File: src/rtl/pslip_grant_arb.sv
`default_nettype none
// ============================================================================
// Module   : pslip_grant_arb
// Purpose  : pSLIP output-side grant arbiter; highest priority class wins,
//            round-robin among ties, iterates on rejects up to ITER times.
// Revision : 1.0  initial release
// ============================================================================
module pslip_grant_arb #(
    parameter int N    = 32,
    parameter int P    = 16,
    parameter int ITER = 4
) (
    input  logic                 clk,
    input  logic                 rst_n,
    input  logic                 start,
    input  logic [$clog2(P)-1:0] req_pri [N],
    input  logic                 acc_valid,
    input  logic                 acc,
    output logic [N-1:0]         grant,
    output logic [$clog2(N)-1:0] grant_idx,
    output logic [$clog2(P)-1:0] grant_pri,
    output logic                 grant_valid,
    output logic                 done,
    output logic                 matched,
    output logic [$clog2(N)-1:0] ptr
);

    localparam int IW = $clog2(N);
    localparam int PW = $clog2(P);
    localparam int TW = $clog2(ITER + 1);

    typedef enum logic [1:0] {
        S_IDLE = 2'd0,
        S_ARB  = 2'd1,
        S_WAIT = 2'd2,
        S_DONE = 2'd3
    } state_t;

    state_t         r_state;
    state_t         w_next;
    logic [PW-1:0]  r_snap [N];
    logic [N-1:0]   r_elig;
    logic [TW-1:0]  r_iter;
    logic [N-1:0]   r_grant;
    logic [IW-1:0]  r_grant_idx;
    logic [PW-1:0]  r_grant_pri;
    logic           r_matched;
    logic [IW-1:0]  r_ptr;

    logic [N-1:0]   w_eligible;
    logic           w_any;
    logic [PW-1:0]  w_max;
    logic [IW-1:0]  w_win;
    logic           w_found;

    // Winner search: top eligible class, then first candidate at/after ptr with wrap.
    always_comb begin
        int j;
        j          = 0;
        w_eligible = '0;
        w_max      = '0;
        w_win      = '0;
        w_found    = 1'b0;
        for (int i = 0; i < N; i++) begin
            w_eligible[i] = (r_snap[i] != '0) && r_elig[i];
            if (w_eligible[i] && (r_snap[i] > w_max))
                w_max = r_snap[i];
        end
        w_any = |w_eligible;
        for (int k = 0; k < N; k++) begin
            j = int'(r_ptr) + k;
            if (j >= N)
                j = j - N;
            if (!w_found && w_eligible[j] && (r_snap[j] == w_max)) begin
                w_found = 1'b1;
                w_win   = IW'(j);
            end
        end
    end

    always_ff @(posedge clk or negedge rst_n) begin
        if (!rst_n)
            r_state <= S_IDLE;
        else
            r_state <= w_next;
    end

    always_comb begin
        w_next      = r_state;
        grant_valid = 1'b0;
        done        = 1'b0;
        case (r_state)
            S_IDLE: if (start) w_next = S_ARB;
            S_ARB:  w_next = w_any ? S_WAIT : S_DONE;
            S_WAIT: begin
                grant_valid = 1'b1;
                if (acc_valid) begin
                    if (acc || (r_iter == TW'(ITER)))
                        w_next = S_DONE;
                    else
                        w_next = S_ARB;
                end
            end
            S_DONE: begin
                done   = 1'b1;
                w_next = S_IDLE;
            end
            default: w_next = S_IDLE;
        endcase
    end

    always_ff @(posedge clk or negedge rst_n) begin
        if (!rst_n) begin
            r_elig      <= '1;
            r_iter      <= TW'(1);
            r_grant     <= '0;
            r_grant_idx <= '0;
            r_grant_pri <= '0;
            r_matched   <= 1'b0;
            r_ptr       <= '0;
            for (int i = 0; i < N; i++)
                r_snap[i] <= '0;
        end else begin
            case (r_state)
                S_IDLE: begin
                    if (start) begin
                        for (int i = 0; i < N; i++)
                            r_snap[i] <= req_pri[i];
                        r_elig <= '1;
                        r_iter <= TW'(1);
                    end
                end
                S_ARB: begin
                    if (!w_any) begin
                        r_matched   <= 1'b0;
                        r_grant     <= '0;
                        r_grant_idx <= '0;
                        r_grant_pri <= '0;
                    end else begin
                        r_grant     <= {{(N-1){1'b0}}, 1'b1} << w_win;
                        r_grant_idx <= w_win;
                        r_grant_pri <= w_max;
                    end
                end
                S_WAIT: begin
                    if (acc_valid) begin
                        if (acc) begin
                            r_matched <= 1'b1;
                            // Pointer only advances on a first-iteration accept.
                            if (r_iter == TW'(1))
                                r_ptr <= (r_grant_idx == IW'(N - 1)) ? '0 : r_grant_idx + 1'b1;
                        end else begin
                            r_elig[r_grant_idx] <= 1'b0;
                            if (r_iter == TW'(ITER))
                                r_matched <= 1'b0;
                            else
                                r_iter <= r_iter + 1'b1;
                        end
                    end
                end
                default: ;
            endcase
        end
    end

    assign grant     = r_grant;
    assign grant_idx = r_grant_idx;
    assign grant_pri = r_grant_pri;
    assign matched   = r_matched;
    assign ptr       = r_ptr;

endmodule
`default_nettype wire
File: config.mk
export PLATFORM = asap7
export DESIGN_NAME = pslip_grant_arb
export DESIGN_NICKNAME = d
export VERILOG_FILES = /design/src/rtl/pslip_grant_arb.sv
export SDC_FILE = /design/constraint.sdc
export NUM_CORES = 1
export LEC_CHECK = 0
export BUFFER_PORTS_ARGS = -buffer_cell BUFx2_ASAP7_75t_R
export CORE_AREA = 1 1 30.1 30.3
export CORNER = TC
export CTS_CLUSTER_DIAMETER = 50
export DETAILED_ROUTE_END_ITERATION = 7
export DIE_AREA = 0 0 31.1 31.3
export PLACE_DENSITY_LB_ADDON = 0.05
export SYNTH_ARGS = -nofsm -noshare
export SYNTH_HDL_FRONTEND = slang
export SYNTH_SLANG_ARGS = --single-unit
export TNS_END_PERCENT = 20
File: constraint.sdc
# times in ps, capacitances in fF
create_clock -name clk -period 10010 [get_ports clk]
set_input_delay 2002 -clock clk [delete_from_list [all_inputs] [get_ports clk]]
set_output_delay 2002 -clock clk [all_outputs]
set_load 5 [all_outputs]
# Word-level counts from Yosys, hierarchy flattened
# Index checks and enable logic that the tools add are counted.
# classes
add_sub_neg,65
n_lt_le_gt_ge,130
n_eq_ne,44
shifts,1
muxes,346
bitwise,34
reduce_logical,202
# ops
cell,count
2-to-1 mux 32 bit,36
inverter 32 bit,33
>= comparator 32 x 6 -> 1 bit (second input constant),32
less-than comparator 32 x 7 -> 1 bit (second input constant),32
binary-select mux 4 bit (select 5 bit),32
2-to-1 mux 4 bit,97
subtractor 6 x 6 -> 7 bit (second input constant),31
>= comparator 6 bit (second input constant),31
2-to-1 mux 5 bit,34
binary-select mux 1 bit (select 5 bit),32
equality test 4 bit,32
logical AND 1 bit,128
nonzero test 4 bit,32
> comparator 4 bit,31
2-to-1 mux 1 bit,103
adder 5 x 5 -> 6 bit (second input constant),16
one-hot mux 32 bit (2 select lines),1
adder 5 x 4 -> 6 bit (second input constant),8
bitwise AND 32 bit,1
OR reduction 32 bit,1
<< shifter 1 x 5 -> 32 bit (first input constant),1
logical NOT 1 bit,31
adder 5 x 3 -> 6 bit (second input constant),4
adder 5 x 2 -> 6 bit (second input constant),2
27 further kinds,41
# word_totals
regBits,212
input_bits,133
output_inout_bits,49

# Depth between registers and ports, before layout
# Gate-level depths: netlist of the first run.
# depth
ltp_word,226
mapped_depth,119
depth_no_buf,103

# Worst setup path after synthesis of the first run
# No wires, ideal clock.
# synth_timing
path_type,register to register
start,register r_snap[123] (netlist name)
end,"register r_grant[10], in the netlist grant[10]"
setup_ps,22.4
arrival_time_ps,3714.4
t_required_ps,9987.6
slack_ps,6273.2
path_stages_with_launch,118
cell_sequence,DFFASRHQNx1 BUFx6f AND4x1 OR2x2 AOI21x1 OA211x2 AO211x2 AO221x1 BUFx3 AO211x2 OA211x2 AND3x4 AO21x1 BUFx6f AO211x2 OR4x1 OA211x2 AO211x2 (+82 left out) OR3x1 OA211x2 OA21x2 OA21x2 BUFx3 NAND2x2 XNOR2x2 AND5x1 OR5x1 OR4x1 OR4x1 BUFx6f OR3x2 AND3x1 OR4x1 NAND2x2 BUFx6f AO32x1
# synth_between
elab_chain_cells,223
elab_cells_between_ends,479
# synth_rtl
item,line_no,rtl
from (decl),41,logic [PW-1:0] r_snap [N];
"from (signal, indexed assignment)",128,r_snap[i] <= req_pri[i];
branches (longest 222 deep; another with > comparator 4 bit),--,
2-to-1 mux 32 bit (*),134,if (!w_any) begin
to (signal assigned),140,"r_grant <= {{(N-1){1'b0}}, 1'b1} << w_win;"
to (decl),44,logic [N-1:0] r_grant;
# Mark *: on every way between the ends. The select of a mux whose other input is x is not followed.
# A chain may end at the register's enable or synchronous reset.

# Worst setup path in the final report of the first run
# layout_timing
start,register r_elig[0]
end,"register r_grant[14], in the netlist grant[14]"
# layout_between
elab_chain_cells,225
elab_cells_between_ends,384
# layout_rtl
item,line_no,rtl
from (decl),42,logic [N-1:0] r_elig;
from (signal assigned),114,r_elig <= '1;
from (signal assigned),129,r_elig <= '1;
"from (signal, indexed assignment)",153,r_elig[r_grant_idx] <= 1'b0;
logical AND 1 bit (*),65,w_eligible[i] = (r_snap[i] != '0) && r_elig[i];
logical AND 1 bit,66,if (w_eligible[i] && (r_snap[i] > w_max))
2-to-1 mux 4 bit,66,
> comparator 4 bit,66,
logical AND 1 bit,66,
2-to-1 mux 4 bit,66,
> comparator 4 bit,66,
logical AND 1 bit,66,
(+207 left out),--,
logical NOT 1 bit,74,if (!w_found && w_eligible[j] && (r_snap[j] == w_max)) begin
logical AND 1 bit (2 in a row),74,
2-to-1 mux 1 bit,74,
logical NOT 1 bit,74,
logical AND 1 bit (2 in a row),74,
2-to-1 mux 5 bit,74,
<< shifter 1 x 5 -> 32 bit,140,
2-to-1 mux 32 bit (*),134,
# Mark *: on every way between the ends. The rest lies on a longest branch, timed or not. The select of a mux whose other input is x is not followed.

==> flow_metrics.env, run 1 <==
export IMPL_status="complete, but fails checks"
export IMPL_violations="slew limit"
export IMPL_start_kind="flop"
export IMPL_maxCapViolCount=0
export IMPL_portBuffers=181
export IMPL_tns_ps=0
export IMPL_clock_skew_ps=10.2
export IMPL_routed_wl_um=13400
export IMPL_drcViolationCount=0
export IMPL_antenna_cells=0
export IMPL_grt_pass1_vias=32981
export IMPL_grt_pass1_wl_um=19500
export IMPL_ys_seq_elements=212
export IMPL_drt_initial_drc_count=832
export IMPL_firstDrtPassIters=4
export IMPL_cp_required_ps=10079
export IMPL_worstSkewPairLatency_ps=92
export IMPL_grt_max_degree=125
export IMPL_fill_cells=5086
export IMPL_path_class="flop to flop"
export IMPL_path_delay_family="compound AO/OA/AOI/OAI gates"
export IMPL_grt_overflow=0
export IMPL_slowest_stage="OR5x1"
export IMPL_crit_top_cell="OA211x2"
export IMPL_syn_area_per_cell_um2=0.112
export IMPL_h_tree_depth=1
export IMPL_cts_hold_buf=0
export IMPL_dieWidth_um=31.1
export IMPL_nets=4411
export IMPL_io_pins=182
export IMPL_synth_top_cell_by_area="DFFASRHQNx1"
export IMPL_final_min_period_over_clock_period_pct=42.3
export IMPL_start_util_pct=54.5
export IMPL_hold_viol_final=0
export IMPL_cpPeakStageDelay_ps=111
export IMPL_maxSlewViolCount=55
export IMPL_async_flop_share_pct=100
export IMPL_synth_most_common_cell="AO21x1"
export IMPL_dpl_hpwl_um=10700
export IMPL_post_route_cells_drive_above_1_share_pct=44.8
export IMPL_num_vias=39989
export IMPL_cp_arrival_ps=4299
export IMPL_synth_top_cell_area_share_pct=17.4
export IMPL_path_buf_inv=0
export IMPL_synth_area_top_cells="DFFASRHQNx1 (17%), AO21x1 (12%), OA21x2 (11%)"
export IMPL_clockBufferDepth=3
export IMPL_timing_fmax_ghz=0.236
export IMPL_wl_per_cell_um=2.94
export IMPL_rsz0062_at_grt="false"
export IMPL_cts_setup_buffers=0
export IMPL_synthesis_area_um2=462
export IMPL_cp_max_fo=27
export IMPL_clk_pin_slew_ps=16
export IMPL_cts_root_buf="BUFx8"
export IMPL_synthToLayoutAreaGrowth_pct=3.53
export IMPL_grt_usage_pct=15.9
export IMPL_cts_buffers_inserted=15
export IMPL_critPathCaptureType="flop"
export IMPL_pre_cts_ws_ps=5851
export IMPL_ys_warn_count=1
export IMPL_die_area_um2=973
export IMPL_drt_antenna_violating_nets=0
export IMPL_fp_dieH_um=31.3
export IMPL_fin_crit_ps=4230
export IMPL_rows=108
export IMPL_via_per_inst=8.77
export IMPL_cts_resized=0
export IMPL_synth_cells=4136
export IMPL_synthDistinctLibCells=55
export IMPL_hp_class="flop to flop"
export IMPL_synthTopCellsByCount="AO21x1 (644), AND2x2 (540), OA21x2 (496), OR2x2 (304), NAND2x1 (268)"
export IMPL_finalSetupViolations=0
export IMPL_tritoncts="built"
export IMPL_synth_flop_cell="DFFASRHQNx1"
export IMPL_fin_ws_ps=5780
export IMPL_slew_headroom_pct=-23.3
export IMPL_routabilityCongestion=0.675
export IMPL_core_um2=847
export IMPL_synth_seq_area_share_pct=17.4
export IMPL_worst_pin_slew_ps=395
export IMPL_cts_sinks=212
==> sequential cells by signal, indices dropped and copies added (netlist names) <==
signal and cells:
r_elig 32, matched 1, ptr 5, r_state 2, r_iter 3, grant_idx 5
grant_pri 4, r_snap 128, grant 32
==> final timing paths <==
| check | endpoint | slack (ps) | startpoint | cells past startpoint |
|---|---|---|---|---|
| min in group asynchronous | grant[5] | 1912 | rst_n | 1 |
| worst min register to register | grant[11] | 67 | grant[11] | 2 |
| worst max register to register | grant[14] | 5780 | r_elig[0] | 103 |
| max in group asynchronous | r_elig[6] | 7875 | rst_n | 2 |
| worst max-delay path | grant[14] | 5780 | r_elig[0] | 103 |
| worst min-delay path | grant[11] | 67 | grant[11] | 2 |
==> layer usage <==
metal	share of wire [%]	vias up	wire length [um]	GRT usage, %
M7	0	-	0	0
M2	39	22220	5190	40.5
M1	-	14676	-	-
M4	12	229	1670	3.49
M3	46	2858	6230	31.2
M5	2.3	6	310	2.29
M6	0.089	0	12	0.128
==> per-stage QoR <==
stage / utilization (%) / area (um^2) / hold slack (ps) / std cells
after CTS: 56.4 / 478 / 67.8 / 4558
final: 56.4 / 478 / 67.3 / 4558
after global placement: 55.7 / 472 / 67.7 / 4532
after floorplan: - / 471 / 60.4 / 4347
after global routing: 56.4 / 478 / 68.9 / 4558
after detailed placement: 55.7 / 472 / 68.1 / 4532
==> worst reg2reg max path: cells and delay by family, from the launching register on <==
family | cells | stage delay, ps
and+or+nand+nor | 33 | 1395
AOI/OAI and AO/OA | 69 | 2640
DFF | 1 | 99
xor gates and xnor gates | 1 | 76
==> layout by cell type, fill, tap and decap left out, types with 25 or more instances in the layout <==
cell type and count:
OR2x2 304, AOI211x1 35, BUFx2 182, OR4x1 40
AND2x2 540, AO21x1 644, AND4x1 85, OR3x1 134
OAI21x1 66, XOR2x2 27, INVx1 212, NOR2x1 121
AO32x1 40, OA211x2 99, AOI21x1 64, DFFASRHQNx1 212
AND5x1 25, AND3x1 80, XNOR2x2 103, OA21x2 496
AO211x2 37, NAND2x1 268, TIEHIx1 212
==> logic make-up (layout without fill, tap and decap cells) <==
logic type      count (synthesis)  count (layout)  synth area share, %
compound gates               1623            1623                 38.1
xor+xnor                      130             130                 4.52
fa+ha+maj                       2               2               0.0568
buf+inv                       507             447                 6.93
flops                         212             212                 17.4
other cells                     1             212              0.00947
simple gates                 1661            1661                 32.9
==> final cells by class <==
cell class                 count  area [um^2]  share of cell area [%]
sequential                   212         80.4                    16.8
tap                          271         7.90                    1.65
tie                          212         9.27                    1.94
inverter                     215         9.48                    1.98
clock inverter                 5        0.452                  0.0945
multi-input combinational   3416          349                    73.1
timing repair buffer         206         15.9                    3.33
clock buffer                  21         5.31                    1.11
Power of run 1 is not shown: default switching activity piles up to over one toggle a cycle in this logic, so the estimate is an artifact.
==> inputs of run 2 (changes only) <==
==> constraint.sdc (replaced) <==
# times in ps, capacitances in fF
create_clock -name clk -period 4370 [get_ports clk]
set_input_delay 874 -clock clk [delete_from_list [all_inputs] [get_ports clk]]
set_output_delay 874 -clock clk [all_outputs]
set_load 5 [all_outputs]
==> flow_metrics.env, run 2 (synthesis gave the netlist of run 1 again) <==
export IMPL_grt_pass1_vias=33039
export IMPL_r2r_end="grant[17]"
export IMPL_clockBufferDepth=3
export IMPL_slowest_stage="OAI21x1"
export IMPL_dpl_hpwl_um=10700
export IMPL_status="complete, but fails checks"
export IMPL_grt_usage_pct=16.0
export IMPL_final_min_period_over_clock_period_pct=97.1
export IMPL_cts_buffers_inserted=15
export IMPL_antenna_cells=0
export IMPL_violations="slew limit"
export IMPL_rows=108
export IMPL_largest_reg_flops=128
export IMPL_cp_arrival_ps=4310
export IMPL_cts_hold_buf=0
export IMPL_cp_max_fo=24
export IMPL_mostFrequentLayoutCells="AO21x1 (644), AND2x2 (540), OA21x2 (496), OR2x2 (304), NAND2x1 (268)"
export IMPL_h_tree_depth=1
export IMPL_timing_fmax_ghz=0.236
export IMPL_worst_pin_slew_ps=333
export IMPL_cpPeakStageDelay_ps=108
export IMPL_drcViolationCount=0
export IMPL_num_vias=40102
export IMPL_clock_skew_ps=12.2
export IMPL_routabilityCongestion=0.666
export IMPL_dieWidth_um=31.1
export IMPL_cp_required_ps=4436
export IMPL_hp_start="grant[13]"
export IMPL_cts_root_buf="BUFx8"
export IMPL_grt_max_degree=178
export IMPL_path_class="flop to flop"
export IMPL_nets=4413
export IMPL_cts_setup_buffers=0
export IMPL_fp_dieH_um=31.3
export IMPL_tns_ps=0
export IMPL_routed_wl_um=13500
export IMPL_io_pins=182
export IMPL_core_um2=847
export IMPL_min_path_cells=2
export IMPL_fin_crit_ps=4244
export IMPL_firstDrtPassIters=4
export IMPL_maxSlewViolCount=29
export IMPL_post_route_cells_drive_above_1_share_pct=44.8
export IMPL_worstSkewPairLatency_ps=93
export IMPL_portBuffers=181
export IMPL_hold_viol_final=0
export IMPL_drt_antenna_violating_nets=0
export IMPL_finalSetupViolations=0
export IMPL_via_per_inst=8.79
export IMPL_clk_pin_slew_ps=17
export IMPL_slew_headroom_pct=-3.92
export IMPL_hp_class="flop to flop"
export IMPL_r2r_start="r_snap[123]"
export IMPL_tritoncts="built"
export IMPL_die_area_um2=973
export IMPL_critPathCaptureType="flop"
export IMPL_largest_register="r_snap"
export IMPL_start_util_pct=54.5
export IMPL_drt_initial_drc_count=1129
export IMPL_crit_top_cell="OA211x2"
export IMPL_final_common_cell="AO21x1"
export IMPL_grt_overflow=0
export IMPL_maxCapViolCount=0
export IMPL_rsz0062_at_grt="false"
export IMPL_synthToLayoutAreaGrowth_pct=3.65
export IMPL_cts_sinks=212
export IMPL_reg2reg_slack_ps=126
export IMPL_cts_resized=0
export IMPL_start_kind="flop"
export IMPL_grt_pass1_wl_um=19500
export IMPL_reg2reg_depth=103
export IMPL_wl_per_cell_um=2.96
export IMPL_hold_end="grant[13]"
[run 2: critical path: cells and delay by family, from the launching register on]
family	cells	cell delay, ps
AO/OA/AOI/OAI	71	2773
XOR/XNOR	1	37
buffers and inverters	1	59
flip-flops	1	90
AND/OR/NAND/NOR	30	1209
[run 2: how the worst max path moves through the flow]
stage                            from        end  slack (ps)  cells past startpoint
after detailed placement  r_snap[123]  grant[17]         187                    103
final                     r_snap[123]  grant[17]         126                    103
after floorplan           r_snap[123]  grant[10]         633                    117
after global placement    r_snap[123]  grant[19]         244                    103
after CTS                 r_snap[123]  grant[17]         188                    103
after global routing        r_elig[0]  grant[18]          25                    103
[run 2: cell type report]
type	count	area (um^2)
Fill cell	5155	369
Multi-Input combinational cell	3416	349
Sequential cell	212	80.4
Timing Repair Buffer	208	16.4
Inverter	215	9.48
Tie cell	212	9.27
Tap cell	271	7.90
Clock buffer	21	5.31
Clock inverter	5	0.496
[run 2: metrics by stage]
stage               utilization (%)  hold slack (ps)  instances  worst slack (ps)  cell area [um^2]
global route                   56.5             69.8       4560              25.3               479
floorplan                         -             60.4       4347               633               471
finish                         56.5             67.3       4560               126               479
CTS                            56.4             67.7       4559               188               478
global placement               55.8             67.8       4533               244               472
detailed placement             55.8             68.1       4533               187               472
[run 2: per-layer routing]
layer	global-route usage [%]	vias to the layer above	wire, um
M1	-	14680	-
M7	0	-	0
M4	2.92	225	1640
M2	41.3	22233	5250
M6	0	0	0
M5	2.21	2	305
M3	31.6	2962	6300
Power of run 2 is left out for the same reason.
==> inputs of run 3 (changes only) <==
--- a/config.mk
+++ b/config.mk
@@ -6,11 +6,11 @@
 export NUM_CORES = 1
 export LEC_CHECK = 0
 export BUFFER_PORTS_ARGS = -buffer_cell BUFx2_ASAP7_75t_R
-export CORE_AREA = 1 1 30.1 30.3
+export CORE_AREA = 1 1 31.5 31.7
 export CORNER = TC
 export CTS_CLUSTER_DIAMETER = 50
 export DETAILED_ROUTE_END_ITERATION = 7
-export DIE_AREA = 0 0 31.1 31.3
+export DIE_AREA = 0 0 32.5 32.7
 export PLACE_DENSITY_LB_ADDON = 0.05
 export SYNTH_ARGS = -nofsm -noshare
 export SYNTH_HDL_FRONTEND = slang
==> flow_metrics.env, run 3 (synthesis gave the netlist of run 1 again) <==
export IMPL_status="complete, but fails checks"
export IMPL_violations="slew limit"
export IMPL_hold_end="grant[5]"
export IMPL_cts_setup_buffers=0
export IMPL_hp_class="flop to flop"
export IMPL_rsz0062_at_grt="false"
export IMPL_cts_buffers_inserted=15
export IMPL_r2r_end="grant[19]"
export IMPL_routed_wl_um=13900
export IMPL_wl_per_cell_um=3.04
export IMPL_cts_resized=0
export IMPL_die_area_um2=1060
export IMPL_num_vias=39861
export IMPL_finalSetupViolations=0
export IMPL_clock_skew_ps=12.0
export IMPL_via_per_inst=8.72
export IMPL_worst_pin_slew_ps=330
export IMPL_drt_initial_drc_count=1077
export IMPL_cts_root_buf="BUFx8"
export IMPL_r2r_start="r_snap[123]"
export IMPL_cp_required_ps=4441
export IMPL_clockBufferDepth=3
export IMPL_rows=113
export IMPL_clk_pin_slew_ps=16
export IMPL_final_min_period_over_clock_period_pct=97.0
export IMPL_dpl_hpwl_um=11000
export IMPL_worstSkewPairLatency_ps=94
export IMPL_fin_crit_ps=4237
export IMPL_crit_top_cell="OA211x2"
export IMPL_dieWidth_um=32.5
export IMPL_grt_usage_pct=15.1
export IMPL_largest_reg_flops=128
export IMPL_tritoncts="built"
export IMPL_firstDrtPassIters=6
export IMPL_grt_pass1_wl_um=20200
export IMPL_cts_hold_buf=0
export IMPL_h_tree_depth=1
export IMPL_final_common_cell="AO21x1"
export IMPL_holdWs_ps=67.4
export IMPL_cp_arrival_ps=4308
export IMPL_start_kind="flop"
export IMPL_grt_pass1_vias=33307
export IMPL_io_pins=182
export IMPL_critPathCaptureType="flop"
export IMPL_maxCapViolCount=0
export IMPL_slowest_stage="OR5x1"
export IMPL_cts_sinks=212
export IMPL_core_um2=929
export IMPL_timing_fmax_ghz=0.236
export IMPL_path_class="flop to flop"
export IMPL_synthToLayoutAreaGrowth_pct=3.78
export IMPL_fp_dieH_um=32.7
export IMPL_cpPeakStageDelay_ps=113
export IMPL_reg2reg_slack_ps=133
export IMPL_grt_max_degree=171
export IMPL_drt_antenna_violating_nets=0
export IMPL_post_route_cells_drive_above_1_share_pct=44.8
export IMPL_cp_startpoint="r_snap[123]"
export IMPL_portBuffers=181
export IMPL_routabilityCongestion=0.668
export IMPL_start_util_pct=49.7
export IMPL_mostFrequentLayoutCells="AO21x1 (644), AND2x2 (540), OA21x2 (496), OR2x2 (304), NAND2x1 (268)"
export IMPL_tns_ps=0
export IMPL_min_path_cells=2
export IMPL_fill_cells=5574
export IMPL_reg2reg_depth=103
export IMPL_cp_max_fo=28
export IMPL_nets=4414
export IMPL_maxSlewViolCount=16
export IMPL_grt_overflow=0
export IMPL_hp_start="grant[5]"
export IMPL_antenna_cells=0
export IMPL_drcViolationCount=0
export IMPL_slew_headroom_pct=-3.22
export IMPL_hold_viol_final=0
export IMPL_largest_register="r_snap"
run 3: how the worst max path moves through the flow:
stage,depth (start not counted),endpoint,slack [ps]
3_5_place_dp,103,grant[19],196
4_1_cts,103,grant[30],186
3_3_place_gp,103,grant[16],241
6_report,103,grant[19],133
5_1_grt,103,grant[19],23
2_1_floorplan,117,grant[10],633
run 3: metrics by stage:
stage / instances / utilization, % / setup WS [ps] / cell area [um^2]
final: 4573 / 51.6 / 133 / 479
after CTS: 4572 / 51.5 / 186 / 479
after global routing: 4573 / 51.6 / 22.6 / 479
after detailed placement: 4546 / 50.9 / 196 / 473
after global placement: 4546 / 50.9 / 241 / 473
after floorplan: 4347 / - / 633 / 471
run 3: per-layer routing:
metal  wire length, um  part of all wire, %  global-route usage [%]
M6                   0                    0                       0
M4                1540                   11                    3.15
M7                   1               0.0072                       0
M3                6440                   46                    29.4
M5                 318                  2.3                    2.26
M2                5610                   40                    38.5
run 3: area by class of cell:
cell class	instances	area, um^2	share of cell area, %
repair buffers	209	16.5	3.44
multi-input cells	3416	349	72.9
flip-flops and latches	212	80.4	16.8
inverters	215	9.48	1.98
well taps	283	8.25	1.72
tie cells	212	9.27	1.94
clock buffers	22	5.61	1.17
clock inverters	4	0.408	0.0852
run 3: worst max-delay path: cells and delay by family (launching register included):
family	cells	cell delay, ps
compound gates	67	2571
simple gates	35	1443
flops	1	90
xor+xnor	1	58
Power of run 3 is left out for the same reason.
